## config.mk

```make
export PLATFORM = ihp-sg13g2
export DESIGN_NAME = logical_result_stage_flat
export DESIGN_NICKNAME = d
export VERILOG_FILES = /design/src/rtl/logical_pkg.sv /design/src/rtl/logical_result_stage_if.sv /design/src/rtl/logical_fifo_mem.sv /design/src/rtl/logical_result_stage.sv /design/src/flat_wrapper.sv
export SDC_FILE = /design/constraint.sdc
export NUM_CORES = 1
export LEC_CHECK = 0
export BUFFER_PORTS_ARGS = -buffer_cell sg13g2_buf_2
export CAP_MARGIN = 20
export CELL_PAD_IN_SITES_DETAIL_PLACEMENT = 1
export CELL_PAD_IN_SITES_GLOBAL_PLACEMENT = 1
export CORE_ASPECT_RATIO = 0.9
export CORE_MARGIN = 24
export CORE_UTILIZATION = 30
export CTS_CLUSTER_SIZE = 5
export DETAILED_ROUTE_END_ITERATION = 12
export PLACE_DENSITY_LB_ADDON = 0.1
export SYNTH_ARGS = -nofsm -noshare
export SYNTH_HDL_FRONTEND = slang
export SYNTH_HIERARCHICAL = 1
export SYNTH_SLANG_ARGS = --single-unit
```

## constraint.sdc

```tcl
create_clock -name clk -period 1.3 [get_ports clk]
set_input_delay 0.26 -clock clk [delete_from_list [all_inputs] [get_ports clk]]
set_output_delay 0.26 -clock clk [all_outputs]
set_load 0.05 [all_outputs]
```

## src/rtl/logical_pkg.sv

```systemverilog
// Shared types and helpers for the logic-unit result stage.
//   OP_AND/OP_OR/OP_XOR/OP_NOR : opcodes the logic unit actually implements
//   is_logic_op()               : 1 when an opcode is one of the four above
//   entry_t                     : one queued result with its precomputed flags
package logical_pkg;

    localparam int unsigned OPC_W    = 4;
    localparam int unsigned RESULT_W = 4;

    localparam logic [OPC_W-1:0] OP_AND = 4'b1000;
    localparam logic [OPC_W-1:0] OP_OR  = 4'b1001;
    localparam logic [OPC_W-1:0] OP_XOR = 4'b1010;
    localparam logic [OPC_W-1:0] OP_NOR = 4'b1011;

    typedef struct packed {
        logic [OPC_W-1:0]    opcode;
        logic [RESULT_W-1:0] result;
        logic                zero;
        logic                parity;
        logic                illegal;
    } entry_t;

    function automatic logic is_logic_op(input logic [OPC_W-1:0] opcode);
        return (opcode == OP_AND) || (opcode == OP_OR) ||
               (opcode == OP_XOR) || (opcode == OP_NOR);
    endfunction

endpackage

```

## src/rtl/logical_result_stage_if.sv

```systemverilog
// Producer/consumer bus of the logic-unit result stage.
//   in_valid/in_ready/in_result/in_opcode     : capture side (from logic unit)
//   out_valid/out_ready/out_result/out_opcode : delivery side (to consumer)
//   out_zero/out_parity/out_illegal           : flags of the head entry
// master = the environment around the stage, slave = the stage itself.
interface logical_result_stage_if
    import logical_pkg::*;
#(
    parameter int unsigned WIDTH = RESULT_W
);
    logic             in_valid;
    logic             in_ready;
    logic [WIDTH-1:0] in_result;
    logic [OPC_W-1:0] in_opcode;

    logic             out_valid;
    logic             out_ready;
    logic [WIDTH-1:0] out_result;
    logic [OPC_W-1:0] out_opcode;
    logic             out_zero;
    logic             out_parity;
    logic             out_illegal;

    modport master (
        output in_valid, in_result, in_opcode, out_ready,
        input  in_ready, out_valid, out_result, out_opcode,
               out_zero, out_parity, out_illegal
    );

    modport slave (
        input  in_valid, in_result, in_opcode, out_ready,
        output in_ready, out_valid, out_result, out_opcode,
               out_zero, out_parity, out_illegal
    );
endinterface

```

## src/rtl/logical_fifo_mem.sv

```systemverilog
// Entry storage for the result stage: DEPTH x entry_t registers,
// one synchronous write port and one asynchronous read port.
// Storage is deliberately not reset; validity is tracked by the owner.
//   clk   : clock
//   we    : write enable
//   waddr : write slot
//   wdata : entry to store
//   raddr : read slot
//   rdata : entry at raddr (combinational)
module logical_fifo_mem
    import logical_pkg::*;
#(
    parameter int unsigned DEPTH = 4,
    parameter int unsigned PTR_W = $clog2(DEPTH)
) (
    input  logic             clk,
    input  logic             we,
    input  logic [PTR_W-1:0] waddr,
    input  entry_t           wdata,
    input  logic [PTR_W-1:0] raddr,
    output entry_t           rdata
);

    entry_t mem [DEPTH];

    // Write port
    always_ff @(posedge clk) begin
        if (we) begin
            mem[waddr] <= wdata;
        end
    end

    // Asynchronous read of the head slot
    assign rdata = mem[raddr];

endmodule

```

## src/rtl/logical_result_stage.sv

```systemverilog
// Output stage behind the 4-bit logic unit: queues {opcode, result, flags}
// in a small FIFO and hands entries to a back-pressuring consumer.
//   clk, rst : clock, asynchronous active-high reset
//   bus      : logical_result_stage_if.slave (capture + delivery handshakes)
//   count    : current occupancy (0..DEPTH)
// Optional feature macro LOGICAL_RESULT_STATS_EN adds:
//   stat_clr     : synchronous clear of both statistics counters
//   stat_pushed  : saturating count of accepted pushes
//   stat_illegal : saturating count of accepted pushes with an illegal opcode
// WIDTH must equal logical_pkg::RESULT_W (the stored entry width).
module logical_result_stage
    import logical_pkg::*;
#(
    parameter int unsigned WIDTH = RESULT_W,
    parameter int unsigned DEPTH = 4
) (
    input  logic                   clk,
    input  logic                   rst,
    logical_result_stage_if.slave  bus,
    output logic [$clog2(DEPTH):0] count
`ifdef LOGICAL_RESULT_STATS_EN
    ,
    input  logic                   stat_clr,
    output logic [15:0]            stat_pushed,
    output logic [15:0]            stat_illegal
`endif
);

    localparam int unsigned PTR_W  = $clog2(DEPTH);
    localparam int unsigned CNT_W  = PTR_W + 1;
    localparam int unsigned STAT_W = 16;

    logic [PTR_W-1:0] wr_ptr;
    logic [PTR_W-1:0] rd_ptr;
    logic             push;
    logic             pop;
    entry_t           wr_entry;
    entry_t           rd_entry;

    // Handshake qualifiers; in_ready depends on occupancy only
    assign bus.in_ready  = (count != CNT_W'(DEPTH));
    assign bus.out_valid = (count != CNT_W'(0));
    assign push          = bus.in_valid && bus.in_ready;
    assign pop           = bus.out_valid && bus.out_ready;

    // Flags are derived once at capture and travel with the entry
    always_comb begin
        wr_entry         = '0;
        wr_entry.opcode  = bus.in_opcode;
        wr_entry.result  = RESULT_W'(bus.in_result);
        wr_entry.zero    = (bus.in_result == WIDTH'(0));
        wr_entry.parity  = ^bus.in_result;
        wr_entry.illegal = !is_logic_op(bus.in_opcode);
    end

    logical_fifo_mem #(
        .DEPTH (DEPTH),
        .PTR_W (PTR_W)
    ) u_mem (
        .clk   (clk),
        .we    (push),
        .waddr (wr_ptr),
        .wdata (wr_entry),
        .raddr (rd_ptr),
        .rdata (rd_entry)
    );

    // Pointers wrap naturally since DEPTH is a power of two
    always_ff @(posedge clk or posedge rst) begin
        if (rst) begin
            wr_ptr <= '0;
            rd_ptr <= '0;
            count  <= '0;
        end else begin
            if (push) begin
                wr_ptr <= wr_ptr + PTR_W'(1);
            end
            if (pop) begin
                rd_ptr <= rd_ptr + PTR_W'(1);
            end
            case ({push, pop})
                2'b10:   count <= count + CNT_W'(1);
                2'b01:   count <= count - CNT_W'(1);
                default: count <= count;
            endcase
        end
    end

    // Head presentation; forced to zero when nothing is queued
    always_comb begin
        bus.out_result  = '0;
        bus.out_opcode  = '0;
        bus.out_zero    = 1'b0;
        bus.out_parity  = 1'b0;
        bus.out_illegal = 1'b0;
        if (bus.out_valid) begin
            bus.out_result  = WIDTH'(rd_entry.result);
            bus.out_opcode  = rd_entry.opcode;
            bus.out_zero    = rd_entry.zero;
            bus.out_parity  = rd_entry.parity;
            bus.out_illegal = rd_entry.illegal;
        end
    end

`ifdef LOGICAL_RESULT_STATS_EN
    // Saturating statistics; a clear in the same cycle beats an increment
    always_ff @(posedge clk or posedge rst) begin
        if (rst) begin
            stat_pushed  <= '0;
            stat_illegal <= '0;
        end else if (stat_clr) begin
            stat_pushed  <= '0;
            stat_illegal <= '0;
        end else if (push) begin
            if (stat_pushed != '1) begin
                stat_pushed <= stat_pushed + STAT_W'(1);
            end
            if (wr_entry.illegal && (stat_illegal != '1)) begin
                stat_illegal <= stat_illegal + STAT_W'(1);
            end
        end
    end
`endif

endmodule
```

## src/flat_wrapper.sv

```systemverilog
// flat-port wrapper written by rule: the top's interface ports become plain ports
module logical_result_stage_flat import logical_pkg::*;
#(
    parameter int unsigned WIDTH = RESULT_W,
    parameter int unsigned DEPTH = 4
)
  (clk, rst, count, bus_in_valid, bus_in_result, bus_in_opcode, bus_out_ready, bus_in_ready, bus_out_valid, bus_out_result, bus_out_opcode, bus_out_zero, bus_out_parity, bus_out_illegal);
  logical_result_stage_if #(.WIDTH(WIDTH)) bus_i ();
  input  logic clk;
  input  logic rst;
  output logic [$clog2(DEPTH):0] count;
  input wire logic [$bits(bus_i.in_valid)-1:0] bus_in_valid;
  input wire logic [$bits(bus_i.in_result)-1:0] bus_in_result;
  input wire logic [$bits(bus_i.in_opcode)-1:0] bus_in_opcode;
  input wire logic [$bits(bus_i.out_ready)-1:0] bus_out_ready;
  output wire logic [$bits(bus_i.in_ready)-1:0] bus_in_ready;
  output wire logic [$bits(bus_i.out_valid)-1:0] bus_out_valid;
  output wire logic [$bits(bus_i.out_result)-1:0] bus_out_result;
  output wire logic [$bits(bus_i.out_opcode)-1:0] bus_out_opcode;
  output wire logic [$bits(bus_i.out_zero)-1:0] bus_out_zero;
  output wire logic [$bits(bus_i.out_parity)-1:0] bus_out_parity;
  output wire logic [$bits(bus_i.out_illegal)-1:0] bus_out_illegal;
  assign bus_i.in_valid = bus_in_valid;
  assign bus_i.in_result = bus_in_result;
  assign bus_i.in_opcode = bus_in_opcode;
  assign bus_i.out_ready = bus_out_ready;
  assign bus_in_ready = bus_i.in_ready;
  assign bus_out_valid = bus_i.out_valid;
  assign bus_out_result = bus_i.out_result;
  assign bus_out_opcode = bus_i.out_opcode;
  assign bus_out_zero = bus_i.out_zero;
  assign bus_out_parity = bus_i.out_parity;
  assign bus_out_illegal = bus_i.out_illegal;
  logical_result_stage #(.WIDTH(WIDTH), .DEPTH(DEPTH)) u_core (.clk(clk), .rst(rst), .bus(bus_i), .count(count));
endmodule
```

==> Word-level counts from Yosys, hierarchy flattened <==
Memory sizes are Yosys's and may differ from the RTL's.
Cells that the tools add are included.
{ "op_classes": {"n_addsub": 4, "n_eq_ne": 7, "muxes": 8, "n_reduce_logical": 10} }
{ "op_table": {"columns": ["op", "n"], "rows": [
  ["== test 4 bit, second input constant", 4],
  ["two-way mux 4 bit", 2],
  ["one-hot mux 3 bit (2 select lines)", 1],
  ["two-way mux 1 bit", 5],
  ["adder 2 x 1 -> 2 bit, second input constant", 2],
  ["logical NOT 4 bit", 1],
  ["parity 4 bit", 1],
  ["adder 3 x 1 -> 3 bit, second input constant", 1],
  ["logical OR 1 bit", 3],
  ["inequality test 3 bit, second input constant", 1],
  ["nonzero test 3 bit", 1],
  ["subtractor 3 x 1 -> 3 bit, second input constant", 1],
  ["== test 2 x 1 -> 1 bit, second input constant", 1],
  ["== test 2 bit, second input constant", 1],
  ["logical AND 1 bit", 2],
  ["nonzero test 2 bit", 1],
  ["logical NOT 1 bit", 1]
]} }
{ "totals": {"reg_bits": 7, "ram_bits": 44, "output_inout_bits": 16, "elab_cells": 33, "memories": 1} }
{ "memory_table": {"columns": ["name", "depth", "width", "read_ports", "rd_clocked_by_memory_dff", "write_ports", "line", "source"], "rows": [
  ["u_core.u_mem.mem", 4, 11, 1, 0, 1, "logical_fifo_mem.sv:24", "entry_t mem [DEPTH];"]
]} }

==> Depth between registers and ports, before layout <==
Gate-level depths: netlist of the first run.
{ "logic_depth": {"depth_word": 5, "depth_mapped": 8, "mapped_depth_nobuf": 6} }

==> Modules after synthesis <==
The synthesis of the first run kept the hierarchy.
{ "modules_own_cells": {"columns": ["module", "instances", "cells_per_inst", "area_each_um2", "seq_area_each_um2"], "rows": [
  ["logical_fifo_mem", 1, 112, 3547.2, 2155.5],
  ["logical_result_stage", 1, 64, 972.5, 342.9]
]} }

==> Least setup slack after synthesis of the first run <==
OpenSTA, ideal clock, no wires.
{ "synth_path": {"path_kind": "reg-to-reg", "from": "register u_core.count[0]", "to": "memory u_core/u_mem/mem[0][1] in the netlist's numbering", "setup_time_ns": 0.122, "arrival_time_ns": 1.116, "slack_ns": 0.062, "path_stages_with_launch": 9, "n_path_buf": 2, "synth_period_minus_slack_ns": 1.238, "path_cell_list": "dfrbpq_1 -> buf_8 -> nand2b_1 -> o21ai_1 -> inv_1 -> inv_2 -> nor3_2 -> buf_8 -> mux2_1"} }
{ "synth_between": {"elab_chain_len": 4} }
{ "synth_lines": {"columns": ["element", "line", "source"], "rows": [
  ["from (decl)", "logical_result_stage.sv:20", "output logic [$clog2(DEPTH):0] count"],
  ["from (signal assigned)", "logical_result_stage.sv:82", "2'b10: count <= count + CNT_W'(1);"],
  ["from (signal assigned)", "logical_result_stage.sv:83", "2'b01: count <= count - CNT_W'(1);"],
  ["from (signal assigned)", "logical_result_stage.sv:84", "default: count <= count;"],
  ["inequality test 3 bit", "logical_result_stage.sv:41", "assign bus.in_ready = (count != CNT_W'(DEPTH));"],
  ["logical AND 1 bit", "logical_result_stage.sv:43", "assign push = bus.in_valid && bus.in_ready;"],
  ["named net u_core.push", "logical_result_stage.sv:35", "logic push;"],
  ["two-way mux 1 bit", "logical_fifo_mem.sv:28", "if (we) begin"],
  ["two-way mux 1 bit (implied by the code)", "logical_fifo_mem.sv:29", "mem[waddr] <= wdata;"],
  ["to (decl)", "logical_fifo_mem.sv:24", null]
]} }
The timed path passes the listed nets, and every way through them passes these cells.

==> flow_metrics.py, run 1 <==
metrics = {
    "outcome": {
        "status": "completed",
    },
    "power": {
        "p_leak_nw": 591,
        "power.density_mw_per_mm2": 1340,
        "ir_worst_vdd_mv": 9.78,
        "p_total_w": 0.00733,
    },
    "layout": {
        "mostFrequentLayoutCells": "dfrbpq_1, mux2_1, tiehi, buf_2, buf_1",
        "area_delta_synth_final_pct": 20.7,
        "layout.cells.non_filler": 272,
        "drive_gt1_share_pct": 20.6,
        "final_nets": 281,
        "multiInputGateArea_mm2": 0.00178,
        "final_common_cell": "dfrbpq_1",
        "regArea_mm2": 0.00250,
        "postLayoutCoreUtil_pct": 37.2,
        "diodes": 0,
        "nFillCells": 965,
    },
    "clocking": {
        "root_buffer": "buf_4",
        "clock-sinks": 51,
        "cts_tree": "built",
        "cts_made_buffers": 9,
        "path_clk_slew_ns": 0.05,
        "clock_latency_ns": 0.24,
        "h-tree-depth": 3,
        "clockBufferDepth": 2,
    },
    "critical_path": {
        "crit_end": "bus_out_zero",
        "rr_worst_depth": 8,
        "cp-start-kind": "flip-flop",
        "critPathMaxFanout": 8,
        "cp.arrival_ns": 0.99,
        "path_class": "reg2out",
        "cpPeakStageDelay_ns": 0.23,
        "endpoint_kind": "output pin",
        "crit_slowest_cell": "dfrbpq_2",
        "r2r-start": "u_core/count[0]",
        "startpoint": "u_core/rd_ptr[0]",
        "r2r-end": "u_core/u_mem/mem[2][8]",
        "cpLargestDelayFamily": "flip-flops",
        "r2r_setup_slack_ns": 0.13,
        "path_buf_inv": 2,
        "crit_chain": "buf_16 -> mux4_1 -> and2_2 -> buf_8",
        "worstPathRequired_ns": 1.04,
        "crit_cells": 4,
    },
    "synthesis": {
        "synth.distinct_cells": 28,
        "yosys_warnings": 5,
        "syn_area_per_cell_um2": 25.7,
        "syn_inst": 176,
        "ys_seq_area_share_pct": 55.3,
        "yosys_register_bits": 51,
        "syn_area_mm2": 0.00452,
    },
    "sta": {
        "hold_viol": 0,
        "setup_violations": 0,
        "tightest_slew_ns": 0.342,
        "fin_tns_setup_ns": 0,
        "maxSlewViolCount": 0,
        "fin_crit_ns": 1.25,
        "fmax_mhz": 798,
        "skew_ns": 0.00528,
        "holdWs_ns": 0.236,
        "final.period_utilization_pct": 96.4,
        "relSlewSlack_pct": 86.3,
        "drv_fanout": 0,
        "grt_setup_unrepaired": "yes",
    },
    "die": {
        "std_cell_rows": 30,
        "die_x_um": 177,
        "die_y_um": 164,
        "taps": 0,
        "num_io_pins": 28,
        "core_area_mm2": 0.0146,
        "start_util_pct": 30.9,
        "dieArea_mm2": 0.0292,
    },
    "placement": {
        "dp.cells": 254,
        "dpl.hpwl_mm": 5.81,
        "port_buffers": 27,
        "globalplace.congestion": 0.489,
    },
    "grt": {
        "grt_pass1_vias": 1716,
        "grt_first_pass_wirelength_mm": 12.4,
        "track_usage_pct": 4.03,
        "antenna_found_initial": 0,
        "grt_overflow": 0,
        "grt_start_max_net_pins": 9,
    },
    "drt": {
        "via_per_inst": 5.53,
        "drcViolationCount": 0,
        "drtPass1Iterations": 4,
        "antenna_left": 0,
        "vias": 1504,
        "initialDrtViolationCount": 32,
        "wl_per_cell_um": 29.4,
        "drt-total-wl_mm": 8.01,
    },
    "min_path": {
        "hp-start": "bus_in_opcode[0]",
        "hp-class": "in2reg",
    },
    "job": {
        "drv_cap": 0,
    },
}
## synthesized netlist by cell type (all sizes together)
| library cell | n | area share (%) |
|---|---|---|
| tiehi | 1 | 0.16 |
| nor2b | 2 | 0.40 |
| and2 | 11 | 2.2 |
| nand2b | 4 | 0.80 |
| mux2 | 45 | 18 |
| or3 | 1 | 0.28 |
| nor2 | 3 | 0.48 |
| nand2 | 4 | 0.64 |
| or2 | 1 | 0.20 |
| xnor2 | 5 | 1.6 |
| o21ai | 3 | 0.60 |
| nand3b | 3 | 0.84 |
| a221oi | 1 | 0.32 |
| dfrbpq | 51 | 55 |
| nand3 | 4 | 0.80 |
| nor4 | 1 | 0.24 |
| inv | 4 | 0.64 |
| xor2 | 2 | 0.64 |
| a21oi | 4 | 0.80 |
| buf | 12 | 4.8 |
| nor3 | 3 | 0.92 |
| mux4 | 11 | 9.3 |
## registers in the layout, summed over array words and instances, names as in the netlist
signal / count
u_core/wr_ptr: 2
u_core/rd_ptr: 2
u_core/count: 3
u_core/u_mem/mem: 44
## per-stage QoR
stage / setup slack, ns / instance area [um2]
floorplan: 0.0618 / 4830
global placement: 0.0791 / 5070
detailed placement: 0.0817 / 5070
CTS: 0.000863 / 5280
global route: -0.0451 / 5450
finish: 0.0462 / 5450
## per-layer routing
metal,vias up,global-route usage [%],wire length [um]
Metal2,675,9.06,4060
Metal1,827,-,-
Metal5,-,0,0
Metal3,2,7.24,3890
Metal4,0,0,60
## logic make-up (layout without fill, tap and decap cells)
| group | Yosys count | in the layout | synth area share (%) |
|---|---|---|---|
| mux | 56 | 56 | 27.3 |
| flops | 51 | 51 | 55.3 |
| simple gates | 37 | 37 | 7.83 |
| buf+inv | 16 | 69 | 5.42 |
| compound gates | 8 | 8 | 1.73 |
| xor+xnor | 7 | 7 | 2.25 |
| other cells | 1 | 44 | 0.161 |
## timing repair
item / CTS / global route
setup buffers: 1 / 3
pin swaps: 1 / 0
gates resized for setup: 8 / 22
setup endpoints to repair: 11 / 11
hold buffers: 0 / 0
## report_power, final
part,switching [W],internal (W)
Combinational,0.00143,0.00181
Sequential,0.000295,0.00315
Clock,0.000373,0.000268
## worst min path at each step
stage                                   end  slack (ns)  cells past startpoint
floorplan                  u_core/rd_ptr[1]        0.28                      1
global placement     u_core/u_mem/mem[2][6]        0.31                      1
detailed placement  u_core/u_mem/mem[0][10]        0.31                      1
CTS                  u_core/u_mem/mem[3][7]        0.22                      2
global route         u_core/u_mem/mem[3][7]        0.20                      2
finish               u_core/u_mem/mem[3][7]        0.24                      2
## cell type report
type                            count  area share (%)
Sequential cell                    51            45.9
Multi-Input combinational cell    108            32.6
Timing Repair Buffer               51            12.2
Tie cell                           44            5.85
Clock buffer                        9            2.40
Inverter                            4           0.532
Clock inverter                      5           0.499
No activity file was read; power rests on OpenSTA's default activity.
==> inputs of run 2 (changes only) <==
PLACE_DENSITY = 0.64   (was unset)
PLACE_DENSITY_LB_ADDON = unset   (was 0.1)
SLEW_MARGIN = 20   (was unset)
==> flow_metrics.py, run 2 (same netlist as run 1, synthesis figures left out) <==
metrics = {
    "grt": {
        "use_metal3_pct": 6.32,
        "grt_pass1_vias": 1710,
        "metal4_usage_pct": 0,
        "grt_overflow": 0,
        "antenna_found_initial": 0,
        "busiest_layer": "Metal2",
        "metal2_usage_pct": 9.15,
        "grt_start_max_net_pins": 9,
        "track_usage_pct": 3.79,
        "grt_first_pass_wirelength_mm": 12.0,
    },
    "critical_path": {
        "endpoint_kind": "output pin",
        "cp-start-kind": "flip-flop",
        "crit_slowest_cell": "dfrbpq_2",
        "cp.arrival_ns": 1.02,
        "path_class": "reg2out",
        "critical_path.most_common_cell": "buf_8",
        "crit_chain": "buf_8 -> mux4_1 -> and2_2 -> buf_8",
        "worstPathRequired_ns": 1.04,
        "critPathMaxFanout": 5,
        "cpPeakStageDelay_ns": 0.25,
        "path_buf_inv": 2,
        "cpLargestDelayFamily": "flip-flops",
    },
    "placement": {
        "place_area_mm2": 0.00503,
        "globalplace.congestion": 0.469,
        "dpl.hpwl_mm": 5.62,
        "port_buffers": 27,
    },
    "layout": {
        "largest_reg_flops": 44,
        "regMostFlops": "u_core/u_mem/mem",
        "final_nets": 279,
        "final_common_cell": "dfrbpq_1",
        "drive_gt1_share_pct": 21.5,
        "area_delta_synth_final_pct": 19.4,
        "design_area_mm2": 0.00540,
        "mostFrequentLayoutCells": "dfrbpq_1, mux2_1, tiehi, buf_2, buf_4",
        "top_regs": "u_core/u_mem/mem: 44 flops, u_core/count: 3 flops",
        "diodes": 0,
    },
    "outcome": {
        "status": "completed",
    },
    "power": {
        "pwr-share-comb_pct": 43.3,
        "switchingPower_w": 0.00207,
        "clkPwrFrac_pct": 8.7,
        "power.density_mw_per_mm2": 1340,
        "p_total_w": 0.00724,
        "p_seq_share_pct": 48.0,
        "p_leak_nw": 591,
        "ir_worst_vdd_mv": 7.07,
        "p_sw_share_pct": 28.7,
        "intPower_w": 0.00516,
    },
    "drt": {
        "drtPass1Iterations": 4,
        "initialDrtViolationCount": 41,
        "drcViolationCount": 0,
        "via_per_inst": 5.61,
        "drt-total-wl_mm": 7.54,
        "wl_per_cell_um": 27.9,
        "antenna_left": 0,
        "vias": 1514,
    },
    "clocking": {
        "cts_tree": "built",
        "root_buffer": "buf_4",
        "path_clk_slew_ns": 0.05,
        "holdBufCountCts": 0,
        "clock-sinks": 51,
        "h-tree-depth": 3,
        "cts_made_buffers": 9,
        "clockBufferDepth": 2,
        "clock_latency_ns": 0.24,
    },
    "die": {
        "core_area_mm2": 0.0146,
        "num_io_pins": 28,
        "taps": 0,
        "die_x_um": 177,
        "start_util_pct": 30.9,
        "dieArea_mm2": 0.0292,
        "std_cell_rows": 30,
        "die_y_um": 164,
    },
    "sta": {
        "fin_crit_ns": 1.28,
        "hold_viol": 0,
        "relSlewSlack_pct": 83.2,
        "skew_ns": 0.00361,
        "final.period_utilization_pct": 98.8,
        "fmax_mhz": 779,
        "maxSlewViolCount": 0,
        "grt_setup_unrepaired": "yes",
        "setup_violations": 0,
        "drv_fanout": 0,
        "tightest_slew_ns": 0.420,
    },
    "job": {
        "drv_cap": 0,
    },
    "min_path": {
        "hp-class": "in2reg",
    },
}
## run 2: cell count changes in the layout (fill, tap and decap cells not counted), sizes merged
cell  before  now
buf       60   58
## run 2: layer usage
metal	wire length [um]	up-vias	share of wire, %
Metal2	4030	694	53
Metal5	0	-	0
Metal4	13	0	0.17
Metal1	-	816	-
Metal3	3500	4	46
## run 2: path summary, 6_finish.rpt
kind,start,to,slack (ns),cells after the start
max,u_core/rd_ptr[0],bus_out_zero,0.02,4
min,bus_in_opcode[1],u_core/u_mem/mem[3][8],0.24,2
max reg2reg,u_core/count[0],u_core/u_mem/mem[0][7],0.20,7
min reg2reg,u_core/u_mem/mem[0][2],u_core/u_mem/mem[0][2],0.32,1
max in group asynchronous,rst,u_core/rd_ptr[0],0.89,2
min in group asynchronous,rst,u_core/count[1],0.39,2
## run 2: through the flow
step	utilization (%)	std cells	setup TNS (ns)	hold slack, ns	setup WS [ns]
5_1_grt	36.9	270	-0.355	0.207	-0.0425
3_5_place_dp	34.4	252	0	0.309	0.114
6_report	36.9	270	0	0.240	0.0162
2_1_floorplan	-	219	0	0.276	0.0618
3_3_place_gp	34.4	252	0	0.310	0.115
4_1_cts	36.3	268	-0.00499	0.227	-0.00457
## run 2: repair_timing
item	in CTS	in global routing
pin swaps	1	1
gates resized for setup	19	10
setup endpoints to repair	12	11
setup buffers	2	2
## run 2: power groups by stage
stage	clock, W	combinational (W)	sequential (W)
after global routing	0.000717	0.00334	0.00355
after CTS	0.000651	0.00297	0.00349
after detailed placement	0	0.00270	0.00351
final	0.000628	0.00313	0.00348
after global placement	0	0.00268	0.00351
after floorplan	0	0.00218	0.00344
## run 2: layout make-up
class	instances	area, um2
clock buffer	9	131
clock inverter	5	27.2
fill	975	9240
inverter	4	29.0
multi-input combinational	108	1770
sequential	51	2500
tie	44	319
timing repair buffer	49	613
==> inputs of run 3 (changes only) <==
SETUP_SLACK_MARGIN = 0.15   (was unset)
==> flow_metrics.py, run 3 (same netlist as run 1, synthesis figures left out) <==
metrics = {
    "outcome": {
        "status": "completed",
    },
    "drt": {
        "wl_metal2_mm": 4.23,
        "drtPass1Iterations": 4,
        "initialDrtViolationCount": 27,
        "drt-total-wl_mm": 7.63,
        "via_per_inst": 5.57,
        "route.metal3.wl_mm": 3.39,
        "routed-wl-metal4_um": 11,
        "antenna_left": 0,
        "drcViolationCount": 0,
        "vias": 1521,
        "wl_per_cell_um": 28.0,
    },
    "critical_path": {
        "worstPathRequired_ns": 1.04,
        "path_class": "reg2out",
        "cp.arrival_ns": 0.99,
        "r2r_setup_slack_ns": 0.23,
        "critPathMaxFanout": 5,
        "endpoint_kind": "output pin",
        "cp-start-kind": "flip-flop",
    },
    "placement": {
        "globalplace.congestion": 0.471,
        "place_area_mm2": 0.00502,
        "dpl.hpwl_mm": 5.76,
        "preCtsSetupSlack_ns": 0.107,
        "port_buffers": 27,
    },
    "clocking": {
        "cts_made_buffers": 9,
        "path_clk_slew_ns": 0.05,
        "clock-sinks": 51,
        "root_buffer": "buf_4",
        "clockBufferDepth": 2,
        "h-tree-depth": 3,
        "clock_latency_ns": 0.24,
        "cts_tree": "built",
    },
    "sta": {
        "skew_ns": 0.00381,
        "maxSlewViolCount": 0,
        "holdWs_ns": 0.238,
        "drv_fanout": 0,
        "tightest_slew_ns": 0.227,
        "grt_setup_unrepaired": "yes",
        "setup_violations": 0,
        "hold_viol": 0,
        "fin_crit_ns": 1.25,
        "fmax_mhz": 802,
        "relSlewSlack_pct": 90.9,
        "final.setup.worst_slack_ns": 0.0538,
        "final.period_utilization_pct": 95.9,
    },
    "grt": {
        "grt_pass1_vias": 1781,
        "antenna_found_initial": 0,
        "grt_first_pass_wirelength_mm": 12.2,
        "grt_overflow": 0,
        "grt_start_max_net_pins": 9,
        "track_usage_pct": 3.85,
    },
    "layout": {
        "largest_reg_flops": 44,
        "drive_gt1_share_pct": 23.1,
        "top_regs": "u_core/u_mem/mem: 44 flops, u_core/count: 3 flops",
        "regMostFlops": "u_core/u_mem/mem",
        "diodes": 0,
        "mostFrequentLayoutCells": "dfrbpq_1, mux2_1, tiehi, buf_2, buf_4",
        "design_area_mm2": 0.00546,
        "nFillCells": 970,
        "final_common_cell": "dfrbpq_1",
        "area_delta_synth_final_pct": 20.7,
        "final_nets": 280,
    },
    "power": {
        "intPower_w": 0.00522,
        "pwr-share-comb_pct": 43.9,
        "power.density_mw_per_mm2": 1340,
        "switchingPower_w": 0.00207,
        "p_seq_share_pct": 47.3,
        "clkPwrFrac_pct": 8.8,
        "p_total_w": 0.00729,
        "p_sw_share_pct": 28.4,
        "ir_worst_vdd_mv": 13.2,
        "p_leak_nw": 589,
    },
    "die": {
        "die_y_um": 164,
        "num_io_pins": 28,
        "start_util_pct": 30.9,
        "std_cell_rows": 30,
        "dieArea_mm2": 0.0292,
        "taps": 0,
        "core_area_mm2": 0.0146,
        "die_x_um": 177,
    },
    "job": {
        "drv_cap": 0,
    },
    "min_path": {
        "hp-class": "in2reg",
    },
}
-- run 3: cell types whose count changed in the layout (fill, tap and decap cells not counted) --
cell      change
and2_1        -1
buf_16        +1
buf_4         +6
dfrbpq_1      -1
and2_2        +1
nor2_1        -1
buf_2         -2
buf_8         -3
nor2_2        +1
buf_1         +1
dfrbpq_2      +1
-- run 3: layout make-up --
cell class,instances,area [um2],area share (%)
clock inverter,5,27.2,0.499
sequential,51,2510,45.9
tie,44,319,5.85
multi-input combinational,108,1780,32.6
inverter,4,29.0,0.532
clock buffer,11,145,2.66
timing repair buffer,50,650,11.9
-- run 3: repair_timing --
item,CTS,global route
gates cloned,0,0
endpoints found under the hold margin,0,0
hold buffers,0,0
resized for setup,20,20
endpoints found under the setup margin,12,32
pin swaps,1,1
setup buffers,2,2
-- run 3: metal layers --
metal   global-route usage, %  vias up  share of wire, %
Metal1                      -      822                 -
Metal4                      0        0              0.14
Metal2                   9.70      697                55
Metal3                   6.10        2                44
Metal5                      0        -                 0
-- run 3: path summary, 6_finish.rpt --
| kind | startpoint | end | cells past startpoint |
|---|---|---|---|
| worst max-delay path | u_core/rd_ptr[0] | bus_out_opcode[2] | 4 |
| worst min-delay path | bus_in_opcode[1] | u_core/u_mem/mem[3][8] | 2 |
| worst max register to register | u_core/count[0] | u_core/u_mem/mem[0][2] | 7 |
| worst min register to register | u_core/u_mem/mem[0][9] | u_core/u_mem/mem[0][9] | 1 |
| max in group asynchronous | rst | u_core/count[0] | 2 |
| min in group asynchronous | rst | u_core/count[1] | 2 |
-- run 3: metrics by stage --
step / setup TNS (ns) / util [%] / instances
3_5_place_dp: 0 / 34.3 / 253
4_1_cts: 0 / 36.3 / 271
2_1_floorplan: 0 / - / 219
5_1_grt: -0.0460 / 37.3 / 273
6_report: 0 / 37.3 / 273
3_3_place_gp: 0 / 34.3 / 253
-- run 3: worst max-delay path, stage by stage, from the launching register on --
cell	delay [ns]
dfrbpq_2	0.23
buf_8	0.11
mux4_1	0.23
and2_2	0.10
buf_8	0.09
-- run 3: power by group through the flow --
| stage | Combinational [W] | Sequential (W) | Clock [W] |
|---|---|---|---|
| 4_1_cts | 0.00297 | 0.00346 | 0.000663 |
| 3_3_place_gp | 0.00270 | 0.00348 | 0 |
| 5_1_grt | 0.00345 | 0.00352 | 0.000722 |
| 3_5_place_dp | 0.00273 | 0.00348 | 0 |
| 6_report | 0.00320 | 0.00345 | 0.000640 |
| 2_1_floorplan | 0.00218 | 0.00345 | 0 |
